[src/rtl/core_pkg.sv]
// Core-wide widths shared by the writeback path.
package core_pkg;
    parameter int unsigned XLEN = 32;
    typedef logic [5:0] preg_tag_t;
endpackage

[src/rtl/wb_arbiter.sv]
// Writeback arbiter: per-source result FIFOs feeding two PRF write ports, round-robin.
// Optional same-tag deferral counter enabled by defining WB_ARB_PERF_EN.
module wb_arbiter #(
    parameter int unsigned XLEN       = core_pkg::XLEN,
    parameter int unsigned NUM_SRC    = 4,
    parameter int unsigned FIFO_DEPTH = 2
) (
    input  logic                clk,
    input  logic                reset,
    input  logic                flush,
    input  logic [NUM_SRC-1:0]  src_valid,
    output logic [NUM_SRC-1:0]  src_ready,
    input  core_pkg::preg_tag_t src_tag  [NUM_SRC],
    input  logic [XLEN-1:0]     src_data [NUM_SRC],
    output logic                wen0,
    output core_pkg::preg_tag_t wtag0,
    output logic [XLEN-1:0]     wdata0,
    output logic                wen1,
    output core_pkg::preg_tag_t wtag1,
    output logic [XLEN-1:0]     wdata1
`ifdef WB_ARB_PERF_EN
    ,
    output logic [31:0]         perf_conflict_cnt
`endif
);
    localparam int unsigned SW = (NUM_SRC > 1) ? $clog2(NUM_SRC) : 1;
    localparam int unsigned PW = $clog2(FIFO_DEPTH);
    localparam int unsigned CW = $clog2(FIFO_DEPTH + 1);
    typedef logic [SW-1:0] sidx_t;

    core_pkg::preg_tag_t tag_mem  [NUM_SRC][FIFO_DEPTH];
    logic [XLEN-1:0]     data_mem [NUM_SRC][FIFO_DEPTH];
    logic [PW-1:0]       head  [NUM_SRC];
    logic [PW-1:0]       tail  [NUM_SRC];
    logic [CW-1:0]       count [NUM_SRC];

    core_pkg::preg_tag_t head_tag  [NUM_SRC];
    logic [XLEN-1:0]     head_data [NUM_SRC];
    logic [NUM_SRC-1:0]  nonempty, enq, deq;
    sidx_t               rr_ptr, rr_next, scan_idx, last_idx, g0_idx, g1_idx;
    logic                g0, g1;
`ifdef WB_ARB_PERF_EN
    logic                conflict;
`endif

    always_comb begin
        for (int unsigned i = 0; i < NUM_SRC; i++) begin
            src_ready[i] = (count[i] != CW'(FIFO_DEPTH));
            nonempty[i]  = (count[i] != '0);
            enq[i]       = src_valid[i] & src_ready[i] & ~flush;
            head_tag[i]  = tag_mem[i][head[i]];
            head_data[i] = data_mem[i][head[i]];
        end
    end

    // Scan from rr_ptr; port 1 skips any head whose tag collides with port 0.
    always_comb begin
        g0       = 1'b0;
        g1       = 1'b0;
        g0_idx   = '0;
        g1_idx   = '0;
        scan_idx = '0;
`ifdef WB_ARB_PERF_EN
        conflict = 1'b0;
`endif
        for (int unsigned k = 0; k < NUM_SRC; k++) begin
            scan_idx = sidx_t'((32'(rr_ptr) + k) % NUM_SRC);
            if (!flush && nonempty[scan_idx]) begin
                if (!g0) begin
                    g0     = 1'b1;
                    g0_idx = scan_idx;
                end else if (!g1) begin
                    if (head_tag[scan_idx] != head_tag[g0_idx]) begin
                        g1     = 1'b1;
                        g1_idx = scan_idx;
                    end else begin
`ifdef WB_ARB_PERF_EN
                        conflict = 1'b1;
`endif
                    end
                end
            end
        end
        last_idx = g1 ? g1_idx : g0_idx;
        rr_next  = rr_ptr;
        if (g0) begin
            rr_next = (last_idx == sidx_t'(NUM_SRC - 1)) ? '0 : last_idx + 1'b1;
        end
        for (int unsigned i = 0; i < NUM_SRC; i++) begin
            deq[i] = (g0 && g0_idx == sidx_t'(i)) || (g1 && g1_idx == sidx_t'(i));
        end
    end

    always_ff @(posedge clk) begin
        for (int unsigned i = 0; i < NUM_SRC; i++) begin
            if (enq[i]) begin
                tag_mem[i][tail[i]]  <= src_tag[i];
                data_mem[i][tail[i]] <= src_data[i];
            end
        end
    end

    always_ff @(posedge clk) begin
        if (reset || flush) begin
            rr_ptr <= '0;
            wen0   <= 1'b0;
            wtag0  <= '0;
            wdata0 <= '0;
            wen1   <= 1'b0;
            wtag1  <= '0;
            wdata1 <= '0;
            for (int unsigned i = 0; i < NUM_SRC; i++) begin
                head[i]  <= '0;
                tail[i]  <= '0;
                count[i] <= '0;
            end
        end else begin
            rr_ptr <= rr_next;
            wen0   <= g0;
            wtag0  <= g0 ? head_tag[g0_idx]  : '0;
            wdata0 <= g0 ? head_data[g0_idx] : '0;
            wen1   <= g1;
            wtag1  <= g1 ? head_tag[g1_idx]  : '0;
            wdata1 <= g1 ? head_data[g1_idx] : '0;
            for (int unsigned i = 0; i < NUM_SRC; i++) begin
                if (enq[i]) tail[i] <= tail[i] + 1'b1;
                if (deq[i]) head[i] <= head[i] + 1'b1;
                case ({enq[i], deq[i]})
                    2'b10:   count[i] <= count[i] + 1'b1;
                    2'b01:   count[i] <= count[i] - 1'b1;
                    default: count[i] <= count[i];
                endcase
            end
        end
    end

`ifdef WB_ARB_PERF_EN
    // Cleared by reset only; flush leaves the statistic intact.
    always_ff @(posedge clk) begin
        if (reset) begin
            perf_conflict_cnt <= '0;
        end else if (conflict && perf_conflict_cnt != '1) begin
            perf_conflict_cnt <= perf_conflict_cnt + 1'b1;
        end
    end
`endif

endmodule

[config.mk]
export PLATFORM = asap7
export DESIGN_NAME = wb_arbiter
export DESIGN_NICKNAME = d
export VERILOG_FILES = /design/src/rtl/core_pkg.sv /design/src/rtl/wb_arbiter.sv
export SDC_FILE = /design/constraint.sdc
export NUM_CORES = 1
export LEC_CHECK = 0
export BUFFER_PORTS_ARGS = -buffer_cell BUFx2_ASAP7_75t_R
export CAP_MARGIN = 20
export CORE_MARGIN = 1
export CORE_UTILIZATION = 41
export CORNER = BC
export CTS_BUF_LIST = BUFx16f_ASAP7_75t_R
export CTS_CLUSTER_SIZE = 10
export DETAILED_ROUTE_END_ITERATION = 16
export SYNTH_ARGS = -nofsm -noshare
export SYNTH_HDL_FRONTEND = slang
export SYNTH_SLANG_ARGS = --single-unit
[constraint.sdc]
# times in ps, capacitances in fF
create_clock -name clk -period 500 [get_ports clk]
set_input_delay 100 -clock clk [delete_from_list [all_inputs] [get_ports clk]]
set_output_delay 100 -clock clk [all_outputs]
set_load 10 [all_outputs]
# After elaboration in Yosys (flattened, before gate mapping)
# Memory sizes are Yosys's and may differ from the RTL's.
# Cells that the tools add are included.
# op_classes
n_addsub	20
order_cmp	24
n_eq_ne	22
n_mux	203
bitwise_logic	47
reduce_logical	34
# ops
operator	count
$mux 32	20
$mux 64	4
$mux 6	32
$bmux 32 s2	2
$demux 32 s1	4
$bmux 6 s2	8
$mux 1	89
$mux 2	32
$mux 12	4
$demux 6 s1	4
$ge 3x3->1 const B	8
$not 2->3	8
$or 1x1->1	20
$eq 2x2->1 const B	9
$ne 6x6->1	3
$ge 2x2->1 const B	8
$logic_and 1x1->1	16
$not 1->2	8
$add 2x1->2 const B	6
$eq 2x1->1 const B	6
$lt 2x3->1 const B	4
$reduce_or 2->1	6
$add 1x1->1 const B	8
$and 1x1->1	8
10 further kinds	33
# totals
ff_bits	80
mem_bits_rw	320
inputBits	159
n_memories	5
# mem_list
memory	words	word_bits	rd	rd_clocked_by_memory_dff	write_ports	line_no	text
data_mem	4	64	4	0	4	wb_arbiter.sv:32	logic [XLEN-1:0] data_mem [NUM_SRC][FIFO_DEPTH];
tag_mem	4	12	4	0	4	wb_arbiter.sv:31	core_pkg::preg_tag_t tag_mem [NUM_SRC][FIFO_DEPTH];
count	4	2	4	0	4	wb_arbiter.sv:35	logic [CW-1:0] count [NUM_SRC];
head	4	1	4	0	4	wb_arbiter.sv:33	logic [PW-1:0] head [NUM_SRC];
tail	4	1	4	0	4	wb_arbiter.sv:34	logic [PW-1:0] tail [NUM_SRC];

# Logic depth before layout (Yosys ltp)
# Gate-level depths: netlist of the first run.
# depth
depth_word	31
depth_mapped	17
mapped_depth_nobuf	13

# Least setup slack after synthesis of the first run
# Ideal clock, no wire load.
# synth_path
path_kind	input -> register
startpoint	input flush
endpoint	memory count[2][1] (netlist name)
setup_time_ps	15.4
t_arrival_ps	430.3
required_ps	484.6
path_slack_ps	54.4
cell_stages	16
n_path_buf	3
cell_sequence	BUFx3 -> OR2x2 -> AOI211x1 -> BUFx2 -> NAND2x1 -> OA211x2 -> OA21x2 -> OR4x1 -> OA31x2 -> OR3x1 -> OA21x2 -> OA31x2 -> BUFx6f -> OAI21x1 -> AO221x1 -> AND4x2
# synth_lines
item	line_no	text
from (decl)	wb_arbiter.sv:10	input logic flush,
to (decl)	wb_arbiter.sv:35	

# Final worst setup path of the first run
# layout_path
startpoint	register rr_ptr[0]
endpoint	register wdata1[17]
# layout_between
elab_chain_len	24
word_cells_on_any_way	78
# layout_lines
item	line_no	text
from (decl)	wb_arbiter.sv:40	sidx_t rr_ptr, rr_next, scan_idx, last_idx, g0_idx, g1_idx;
from (signal assigned)	wb_arbiter.sv:118	rr_ptr <= rr_next;
$bmux 1 s2	wb_arbiter.sv:68	if (!flush && nonempty[scan_idx]) begin
$mux 1 (implied by the code)	wb_arbiter.sv:68	
$logic_and 1x1->1	wb_arbiter.sv:68	
$mux 2	wb_arbiter.sv:68	
$not 2->3 (implied by the code)	wb_arbiter.sv:73	if (head_tag[scan_idx] != head_tag[g0_idx]) begin
$bmux 6 s2	wb_arbiter.sv:73	
$mux 6 (implied by the code) (2 in a row)	wb_arbiter.sv:73	
$ne 6x6->1	wb_arbiter.sv:73	
[... 6 more ...]	n/a	
$mux 2	wb_arbiter.sv:68	
$mux 2	wb_arbiter.sv:73	
$mux 2	wb_arbiter.sv:72	end else if (!g1) begin
$mux 2	wb_arbiter.sv:69	if (!g0) begin
$mux 2	wb_arbiter.sv:68	
$not 2->3 (implied by the code)	wb_arbiter.sv:124	wdata1 <= g1 ? head_data[g1_idx] : '0;
$bmux 32 s2	wb_arbiter.sv:124	
$mux 32 (implied by the code) (2 in a row)	wb_arbiter.sv:124	
to (signal assigned)	wb_arbiter.sv:124	
to (decl)	wb_arbiter.sv:20	output logic [XLEN-1:0] wdata1
# Several ways; a longest one is shown, not always the timed one. The select of a mux whose other input is x is not followed.
# A chain may end at the register's enable or synchronous reset.

==> results of run 1 <==
repair_timing:
| item | 4_1_cts | 5_1_grt |
|---|---|---|
| gates resized for setup | 0 | 1 |
| setup buffers | 0 | 0 |
| hold buffers | 0 | 0 |
| setup endpoints to repair | 0 | 14 |
Yosys cell counts (4+ instances only):
| cell type | instances |
|---|---|
| OR3x1 | 23 |
| BUFx2 | 170 |
| AND4x1 | 16 |
| OA31x2 | 4 |
| OA211x2 | 98 |
| OR4x1 | 12 |
| INVx1 | 191 |
| AO22x1 | 12 |
| AO211x2 | 6 |
| OAI21x1 | 51 |
| AOI22x1 | 6 |
| DFFHQNx1 | 400 |
| AO221x1 | 47 |
| AOI21x1 | 27 |
| BUFx4f | 4 |
| BUFx3 | 15 |
| AO32x1 | 10 |
| AOI211x1 | 84 |
| NOR2x1 | 314 |
| AO21x1 | 426 |
| BUFx6f | 6 |
| AO31x2 | 8 |
| XNOR2x1 | 5 |
| NAND2x1 | 129 |
| OR2x2 | 79 |
| AND3x1 | 17 |
| AND2x2 | 180 |
| OA21x2 | 125 |
| NOR3x1 | 8 |
| XNOR2x2 | 12 |
area by class of cell:
type,count,area [µm²],share of cell area (%)
Clock buffer,45,14.43,4.161
Clock inverter,4,1.021,0.2942
Inverter,192,8.427,2.429
Multi-Input combinational cell,1720,174.9,50.43
Sequential cell,400,116.7,33.63
Tap cell,256,7.465,2.152
Timing Repair Buffer,301,23.94,6.901
power by group:
part	switching, mW	internal (mW)	leakage, nW
Clock	0.516	0.826	15.2
Sequential	0.316	1.97	62.7
Combinational	2.24	1.97	135
Total	3.07	4.76	213
stage by stage:
step / setup WS (ps) / area [µm²] / util, % / instances
after global routing: 5.020 / 346.9 / 45.47 / 2918
after detailed placement: 7.781 / 331.4 / 43.44 / 2869
final: 11.55 / 346.9 / 45.47 / 2918
after floorplan: 54.36 / 315.5 / - / 2509
after global placement: 15.82 / 331.4 / 43.44 / 2869
after CTS: 19.83 / 346.9 / 45.47 / 2918
state kept, by name, summed over array words and instances, names as in the netlist:
signal    flops
wen0          1
wtag1         6
wdata1       32
tag_mem      48
wen1          1
head          4
wdata0       32
tail          4
rr_ptr        2
wtag0         6
data_mem    256
count         8
cells in the final DEF (no fill, tap or decap), types with 23 or more instances in the layout:
| cell | instances |
|---|---|
| OAI21x1 | 51 |
| OR3x1 | 23 |
| OA211x2 | 98 |
| AOI21x1 | 27 |
| AO221x1 | 47 |
| BUFx2 | 240 |
| INVx1 | 192 |
| NAND2x1 | 129 |
| OA21x2 | 125 |
| AOI211x1 | 84 |
| NOR2x1 | 314 |
| OR2x2 | 79 |
| BUFx3 | 42 |
| AO21x1 | 426 |
| DFFHQNx1 | 398 |
| BUFx16f | 45 |
| AND2x2 | 180 |
metal layers:
| layer | share of wire [%] | vias to the layer above | track usage, % |
|---|---|---|---|
| M1 | - | 8811 | - |
| M2 | 44 | 12464 | 28.83 |
| M3 | 41 | 1443 | 18.13 |
| M4 | 12 | 209 | 3.889 |
| M5 | 3.4 | 4 | 2.501 |
| M6 | 0.036 | 2 | 0 |
| M7 | 0 | - | 0 |
worst max-delay path by stage:
stage	startpoint	endpoint	slack [ps]	cells past startpoint
floorplan	flush	count[2][1]$_SDFFCE_PN0P_	54	16
CTS	rr_ptr[0]$_SDFFE_PP0P_	wdata1[15]$_SDFF_PP0_	20	15
detailed placement	flush	count[0][1]$_SDFFCE_PN0P_	8	15
global placement	flush	count[0][1]$_SDFFCE_PN0P_	16	15
finish	rr_ptr[0]$_SDFFE_PP0P_	wdata1[17]$_SDFF_PP0_	12	16
global route	rr_ptr[0]$_SDFFE_PP0P_	wdata1[13]$_SDFF_PP0_	5	16
critical path: cells and delay by family (launching register included):
kind	cells	cell delay, ps
buffers and inverters	3	75
AOI/OAI and AO/OA	9	200
and+or+nand+nor	4	104
DFF	1	57
logic make-up (layout without fill, tap and decap cells):
family	after synthesis	count (layout)	synth area share (%)
and+or+nand+nor	786	786	22.26
DFF	400	400	36.97
AOI/OAI and AO/OA	915	915	32.17
xor gates and xnor gates	19	19	0.9937
buffers and inverters	389	542	7.603
==> flow_summary.ini, run 1 <==
[status]
status = completed

[timing]
fmax_mhz = 2047
fin_crit_sh_pct = 97.69
tightest_slew_ps = 156.5
setup_viol = 0
rsz0062_at_grt = false
final_hold_viol_count = 0
setup_tns_ps = 0
hold_ws_ps = 48.69
slew_headroom_pct = 51.10
skew_ps = 8.822
final.min_clock_period_ps = 488.4
maxSlewViolCount = 0

[logic_synthesis]
synthArstFlopShare_pct = 0
synth.distinct_cells = 45
synth_area_leaders = DFFHQNx1, AO21x1, NOR2x1, AND2x2, AOI211x1
yosysWarnings = 1
ys_ff_latch = 400
synth_area_um2 = 315.5
synth_top_flop_cell = DFFHQNx1
synth_top_cell_area_share_pct = 36.97
yosysSeqAreaShare_pct = 36.97
syn_nets = 2668
yosys.area.top_type = DFFHQNx1
syn_inst = 2509
avgSynthCellArea_um2 = 0.1257

[critical_path]
crit_required_ps = 546
end_kind = flip-flop
r2r-end = wdata1[17]$_SDFF_PP0_
cp_max_fo = 29
crit_type = reg -> reg
setup.worst_path.start_class = flip-flop
path_common_cell = BUFx6f
path_cells = BUFx3 -> AND3x2 -> AO211x2 -> AO21x1 -> BUFx6f -> AND3x1 -> AO221x1 -> OR3x1 -> OA211x2 -> AO31x2 -> OA22x2 -> OAI21x1 -> BUFx6f -> OR2x2 -> OA21x2 -> AOI211x1
reg2reg_slack_ps = 12
rr_startpoint = rr_ptr[0]$_SDFFE_PP0P_
max_stage_delay_ps = 57
slowest_stage = DFFHQNx1
r2r_cells = 16
cp.arrival_ps = 534

[placement]
io_buffer_count = 240
dp_hpwl_um = 6147
place_congestion = 0.5933

[clocking]
cts_sinks = 400
htree_num_levels = 2
root_buffer = BUFx16f
cts_tree = done
cts_buffer_depth = 3
clock_latency_ps = 65
clk_pin_slew_ps = 10
cts_buffers = 45

[cells_and_area]
drive_gt1_share_pct = 33.28
diodes = 0
areaGrowthSynthToFinish_pct = 9.960
final_net_count = 2819
nFillCells = 3861

[global_routing]
grt_use_total_pct = 10.78
grt_pass1_wl_um = 11990
grt-ovfl-total = 0
grt_max_degree = 77
grt_pass1_vias = 19996

[detailed_routing]
m4WireLength_um = 956
wl_m2_um = 3647
totalWireLength_um = 8240
via_per_inst = 7.859
wl_per_cell_um = 2.824
vias = 22933
dr.first_iter.drc_count = 584
route.m3.wl_um = 3352
drc = 0
drtPass1Iterations = 4
ant_nets = 0

[die]
row_count = 102
dieHeight_um = 29.74
die_w_um = 29.74
start_util_pct = 41.35
die_area_um2 = 884.3
core_area_um2 = 762.9
io_pins = 241

[worst_hold_path]
hold_end = data_mem[0][51]$_DFFE_PP_
hold_path.startpoint = data_mem[0][51]$_DFFE_PP_
hold_class = reg -> reg
hold_depth = 2

[job]
drv_cap = 0

[power]
power_density_nw_per_um2 = 22580
power_mw = 7.833
p_leak_nw = 213.4
peakVddDrop_mv = 7.419
No activity file was read; power rests on OpenSTA's default activity.
==> inputs of run 2 (changes only) <==
BUFFER_PORTS_ARGS = not set   (was -buffer_cell BUFx2_ASAP7_75t_R)
DONT_BUFFER_PORTS = 1   (was not set)
PLACE_DENSITY = 0.56   (was not set)
REMOVE_ABC_BUFFERS = 1   (was not set)
==> flow_summary.ini, run 2 (synthesis gave the netlist of run 1 again) <==
[worst_hold_path]
hold_end = data_mem[0][5]$_DFFE_PP_
hold_path.startpoint = src_data[101]
hold_depth = 1
hold_class = in -> reg

[critical_path]
crit_required_ps = 554
r2r_cells = 16
path_cells = BUFx3 -> OR2x2 -> AOI211x1 -> BUFx6f -> OR2x2 -> OA22x2 -> OA211x2 -> AO32x1 -> XOR2x1 -> AND3x1 -> AND5x2 -> OA21x2 -> BUFx6f -> OA211x2 -> AOI211x1 -> AOI211x1
max_stage_delay_ps = 56
rr_startpoint = rr_ptr[1]$_SDFFE_PP0P_
slowest_stage = OA211x2
end_kind = flip-flop
crit_type = reg -> reg
cp.arrival_ps = 548
cp_max_fo = 46
reg2reg_slack_ps = 6
path_common_cell = AOI211x1
r2r-end = wdata1[4]$_SDFF_PP0_
setup.worst_path.start_class = flip-flop

[clocking]
cts_tree = done
clk_pin_slew_ps = 9
cts_buffer_depth = 3
clock_latency_ps = 64
htree_num_levels = 2
cts_buffers = 45
root_buffer = BUFx16f
ctsHoldBuffers = 0
cts_sinks = 400

[cells_and_area]
finalNonFillerCells = 2682
diodes = 0
post-route-util_pct = 43.27
final_net_count = 2584
final_common_cell = AO21x1
areaGrowthSynthToFinish_pct = 4.650
final_cell_mix = AO21x1, DFFHQNx1, NOR2x1
drive_gt1_share_pct = 26.88
largest_reg_flops = 256

[detailed_routing]
via_per_inst = 8.128
dr.first_iter.drc_count = 502
ant_nets = 0
totalWireLength_um = 8348
wl_per_cell_um = 3.113
drc = 0
vias = 21800
drtPass1Iterations = 4

[power]
p_int_mw = 4.735
power_density_nw_per_um2 = 23510
pwr-share-comb_pct = 53.5
clockPowerShare_pct = 17.3
p_leak_nw = 202.6
seqPwrFrac_pct = 29.3
p_sw_mw = 3.024
peakVddDrop_mv = 9.204
swShare_pct = 38.97

[placement]
dp_cells = 2633
dp_hpwl_um = 5698
io_buffer_count = 0
place_congestion = 0.5889

[timing]
maxSlewViolCount = 0
final.min_clock_period_ps = 494.4
fmax_mhz = 2023
setup_tns_ps = 0
rsz0062_at_grt = false
slew_headroom_pct = 22.12
fin_crit_sh_pct = 98.88
setup_viol = 0
skew_ps = 8.227
tightest_slew_ps = 249.2
final_hold_viol_count = 0

[die]
dieHeight_um = 29.74
row_count = 102
start_util_pct = 41.35
io_pins = 241
die_area_um2 = 884.3
die_w_um = 29.74
core_area_um2 = 762.9

[global_routing]
grt-ovfl-total = 0
grt_max_degree = 65
grt_pass1_vias = 20146
grt_use_total_pct = 11.03
grt_pass1_wl_um = 12120

[job]
drv_cap = 0

[status]
status = completed
==> run 2: cell count changes in the layout (fill, tap and decap cells not counted), sizes merged <==
cell     before  now
CKINVDC       2    1
INV         194  193
BUF         346  112
==> run 2: area by class of cell <==
| type | instances | area, µm² |
|---|---|---|
| well taps | 256 | 7.465 |
| repair buffers | 66 | 7.407 |
| fillers | 3763 | 432.8 |
| clock inverters | 2 | 0.4228 |
| flip-flops and latches | 400 | 116.7 |
| clock buffers | 46 | 14.76 |
| inverters | 192 | 8.427 |
| multi-input cells | 1720 | 175.0 |
==> run 2: timing repair <==
| item | in CTS | in global routing |
|---|---|---|
| gates resized for setup | 0 | 1 |
| endpoints found under the setup margin | 0 | 2 |
| setup buffers | 0 | 0 |
==> run 2: how the worst max path moves through the flow <==
stage / from / slack (ps) / endpoint
2_1_floorplan: rr_ptr[0]$_SDFFE_PP0P_ / -358 / count[2][1]$_SDFFCE_PN0P_
3_3_place_gp: flush / 32 / count[0][1]$_SDFFCE_PN0P_
3_5_place_dp: flush / 30 / count[0][1]$_SDFFCE_PN0P_
4_1_cts: rr_ptr[0]$_SDFFE_PP0P_ / 33 / wdata1[9]$_SDFF_PP0_
5_1_grt: rr_ptr[1]$_SDFFE_PP0P_ / 2 / wdata1[4]$_SDFF_PP0_
6_report: rr_ptr[1]$_SDFFE_PP0P_ / 6 / wdata1[4]$_SDFF_PP0_
==> run 2: critical path, delay by kind of cell (launching register included) <==
kind | cells | cell delay, ps
buffers and inverters | 3 | 75
flip-flops | 1 | 54
AO/OA/AOI/OAI | 8 | 192
XOR/XNOR | 1 | 19
AND/OR/NAND/NOR | 4 | 96
==> run 2: stage by stage <==
stage / hold slack [ps] / worst slack [ps] / total power [mW] / area [µm²]
detailed placement: 47.99 / 29.85 / 6.420 / 314.6
CTS: 27.63 / 32.98 / 7.765 / 329.8
floorplan: 47.39 / -357.5 / 5.884 / 299.9
global placement: 48.21 / 32.29 / 6.394 / 314.6
finish: 37.21 / 5.594 / 7.760 / 330.1
global route: 32.66 / 2.165 / 8.001 / 330.1
==> run 2: power groups by stage <==
| stage | sequential [mW] | clock (mW) | combinational, mW |
|---|---|---|---|
| after global placement | 2.30 | 0 | 4.10 |
| after floorplan | 2.33 | 0 | 3.55 |
| after global routing | 2.29 | 1.40 | 4.31 |
| after CTS | 2.27 | 1.36 | 4.14 |
| final | 2.27 | 1.34 | 4.15 |
| after detailed placement | 2.30 | 0 | 4.12 |
==> run 2: layer usage <==
layer	wire [µm]	global-route usage (%)	vias up
M7	0	0	-
M6	0	0	0
M5	479	3.917	0
M4	914	4.532	286
M3	3813	21.74	1321
M2	3141	23.94	11858
M1	-	-	8335
==> inputs of run 3 (changes only) <==
ABC_AREA = 1   (was not set)
TNS_END_PERCENT = 5   (was not set)
==> flow_summary.ini, run 3 <==
[detailed_routing]
via_per_inst = 7.800
drtPass1Iterations = 6
dr.first_iter.drc_count = 335
wl_per_cell_um = 2.985
vias = 21217
ant_nets = 0
drc = 0
totalWireLength_um = 8120

[clocking]
cts_tree = done
clock_latency_ps = 67
cts_buffer_depth = 3
ctsHoldBuffers = 0
cts_sinks = 400
htree_num_levels = 2
cts_buffers = 45
clk_pin_slew_ps = 10
root_buffer = BUFx16f

[placement]
place_congestion = 0.5951
io_buffer_count = 0
placed_area_um2 = 310.6
dp_hpwl_um = 5875

[cells_and_area]
areaGrowthSynthToFinish_pct = 5.569
drive_gt1_share_pct = 21.00
nFillCells = 3779
final_net_count = 2623
fin_area_um2 = 328.1
diodes = 0
largest_reg_flops = 256
final_cell_mix = DFFHQNx1, AO21x1, NOR2x1
final_common_cell = DFFHQNx1
post-route-util_pct = 43.77

[global_routing]
grt_pass1_wl_um = 11650
grt_pass1_vias = 19349
grt_max_degree = 67
grt_use_total_pct = 10.96
grt-ovfl-total = 0

[critical_path]
crit_required_ps = 547
setup.worst_path.start_class = flip-flop
worstSetupStartpoint = rr_ptr[0]$_SDFFE_PP0P_
end_kind = flip-flop
cp_max_fo = 24
r2r_cells = 24
max_stage_delay_ps = 46
slowest_stage = DFFHQNx1
cp_top_family = simple AND/OR/NAND/NOR gates
reg2reg_slack_ps = 8
r2r-end = wdata1[17]$_SDFF_PP0_
cp.depth = 24
crit_buf_inv = 5
path_cells = BUFx4f -> AOI21x1 -> INVx1 -> NAND2x1 -> OAI21x1 -> OAI21x1 -> OAI21x1 -> BUFx6f -> NAND2x1 -> INVx1 -> NOR2x1 -> OAI21x1 -> NAND2x1 -> NOR2x1 -> NAND2x1 -> OAI21x1 -> NOR2x1 -> NAND2x1 -> AO21x1 -> NAND2x2 -> NAND2x2 -> BUFx3 -> OA22x2 -> AOI21x1
cp.arrival_ps = 539
crit_type = reg -> reg
cp-endpoint = wdata1[17]$_SDFF_PP0_
rr_startpoint = rr_ptr[0]$_SDFFE_PP0P_

[die]
row_count = 101
dieHeight_um = 29.53
core_area_um2 = 749.5
die_w_um = 29.53
start_util_pct = 41.46
die_area_um2 = 872.0
io_pins = 241

[logic_synthesis]
yosysWarnings = 1
synth_area_leaders = DFFHQNx1, AO21x1, NOR2x1, OA21x2, NAND2x1
synth_area_um2 = 310.7
ys_ff_latch = 400
synth_most_common_cell = DFFHQNx1
synth_top_flop_cell = DFFHQNx1
yosysSeqAreaShare_pct = 37.54
yosys-top-cells-count = DFFHQNx1, AO21x1, NOR2x1, INVx1, NAND2x1
synth.distinct_cells = 35
yosys.area.top_type = DFFHQNx1
syn_inst = 2512
synthArstFlopShare_pct = 0
avgSynthCellArea_um2 = 0.1237
synth_top_cell_area_share_pct = 37.54

[timing]
hold_ws_ps = 30.58
fmax_mhz = 2031
final_hold_viol_count = 0
fin_crit_sh_pct = 98.45
rsz0062_at_grt = false
tightest_slew_ps = 245.4
slew_headroom_pct = 23.32
final.min_clock_period_ps = 492.3
maxSlewViolCount = 0
setup_viol = 0
skew_ps = 8.819
setup_tns_ps = 0

[power]
power_density_nw_per_um2 = 22070
p_leak_nw = 202.1
peakVddDrop_mv = 7.711
power_mw = 7.241

[worst_hold_path]
hold_class = in -> reg
hold_path.startpoint = reset

[job]
drv_cap = 0

[status]
status = completed
[run 3: power breakdown]
part | internal, mW | switching, mW
Clock | 0.827 | 0.519
Sequential | 1.85 | 0.256
Combinational | 1.61 | 2.18
[run 3: worst reg2reg max path: cells and delay by family (launching register included)]
kind                   cells  stage delay, ps
AOI/OAI and AO/OA          9             156
and+or+nand+nor           10             180
DFF                        1              46
buffers and inverters      5              95
[run 3: cell families (layout without fill, tap and decap cells)]
family                    Yosys count  after routing  synth area share [%]
xor gates and xnor gates           21             21                 1.107
DFF                               400            400                 37.54
and+or+nand+nor                   771            771                 23.36
buffers and inverters             437            392                 8.202
AOI/OAI and AO/OA                 883            883                 29.80
[run 3: timing repair]
item                                    in CTS  in global routing
gates resized for setup                      0                  3
setup buffers                                0                 14
endpoints found under the setup margin       0                 51
[run 3: cell type report]
type / instances / area, µm² / area share [%]
Clock buffer: 45 / 14.43 / 4.400
Clock inverter: 5 / 1.064 / 0.3244
Inverter: 267 / 11.80 / 3.596
Multi-Input combinational cell: 1675 / 168.9 / 51.47
Sequential cell: 400 / 116.7 / 35.57
Tap cell: 253 / 7.377 / 2.249
Timing Repair Buffer: 75 / 7.844 / 2.391
[run 3: worst min path at each step]
stage	slack (ps)	to	cells past startpoint
6_report	31	tail[3]$_DFFE_PP_	1
3_5_place_dp	36	tag_mem[3][3]$_DFFE_PP_	1
3_3_place_gp	35	tag_mem[3][1]$_DFFE_PP_	1
4_1_cts	27	tail[3]$_DFFE_PP_	1
5_1_grt	27	tail[3]$_DFFE_PP_	1
2_1_floorplan	34	tag_mem[3][0]$_DFFE_PP_	1
[run 3: per-stage QoR]
stage / instances / setup WS (ps)
after detailed placement: 2654 / 7.155
after floorplan: 2342 / -298.3
after global routing: 2720 / 0.6544
after CTS: 2704 / 7.539
final: 2720 / 7.728
after global placement: 2654 / 13.03
[run 3: routing by layer]
metal	vias up	wire [µm]	track usage (%)
M1	8114	-	-
M2	11717	3085	24.25
M3	1163	3707	21.34
M4	221	889	4.489
M5	2	437	3.716
M6	0	0	0
M7	-	0	0
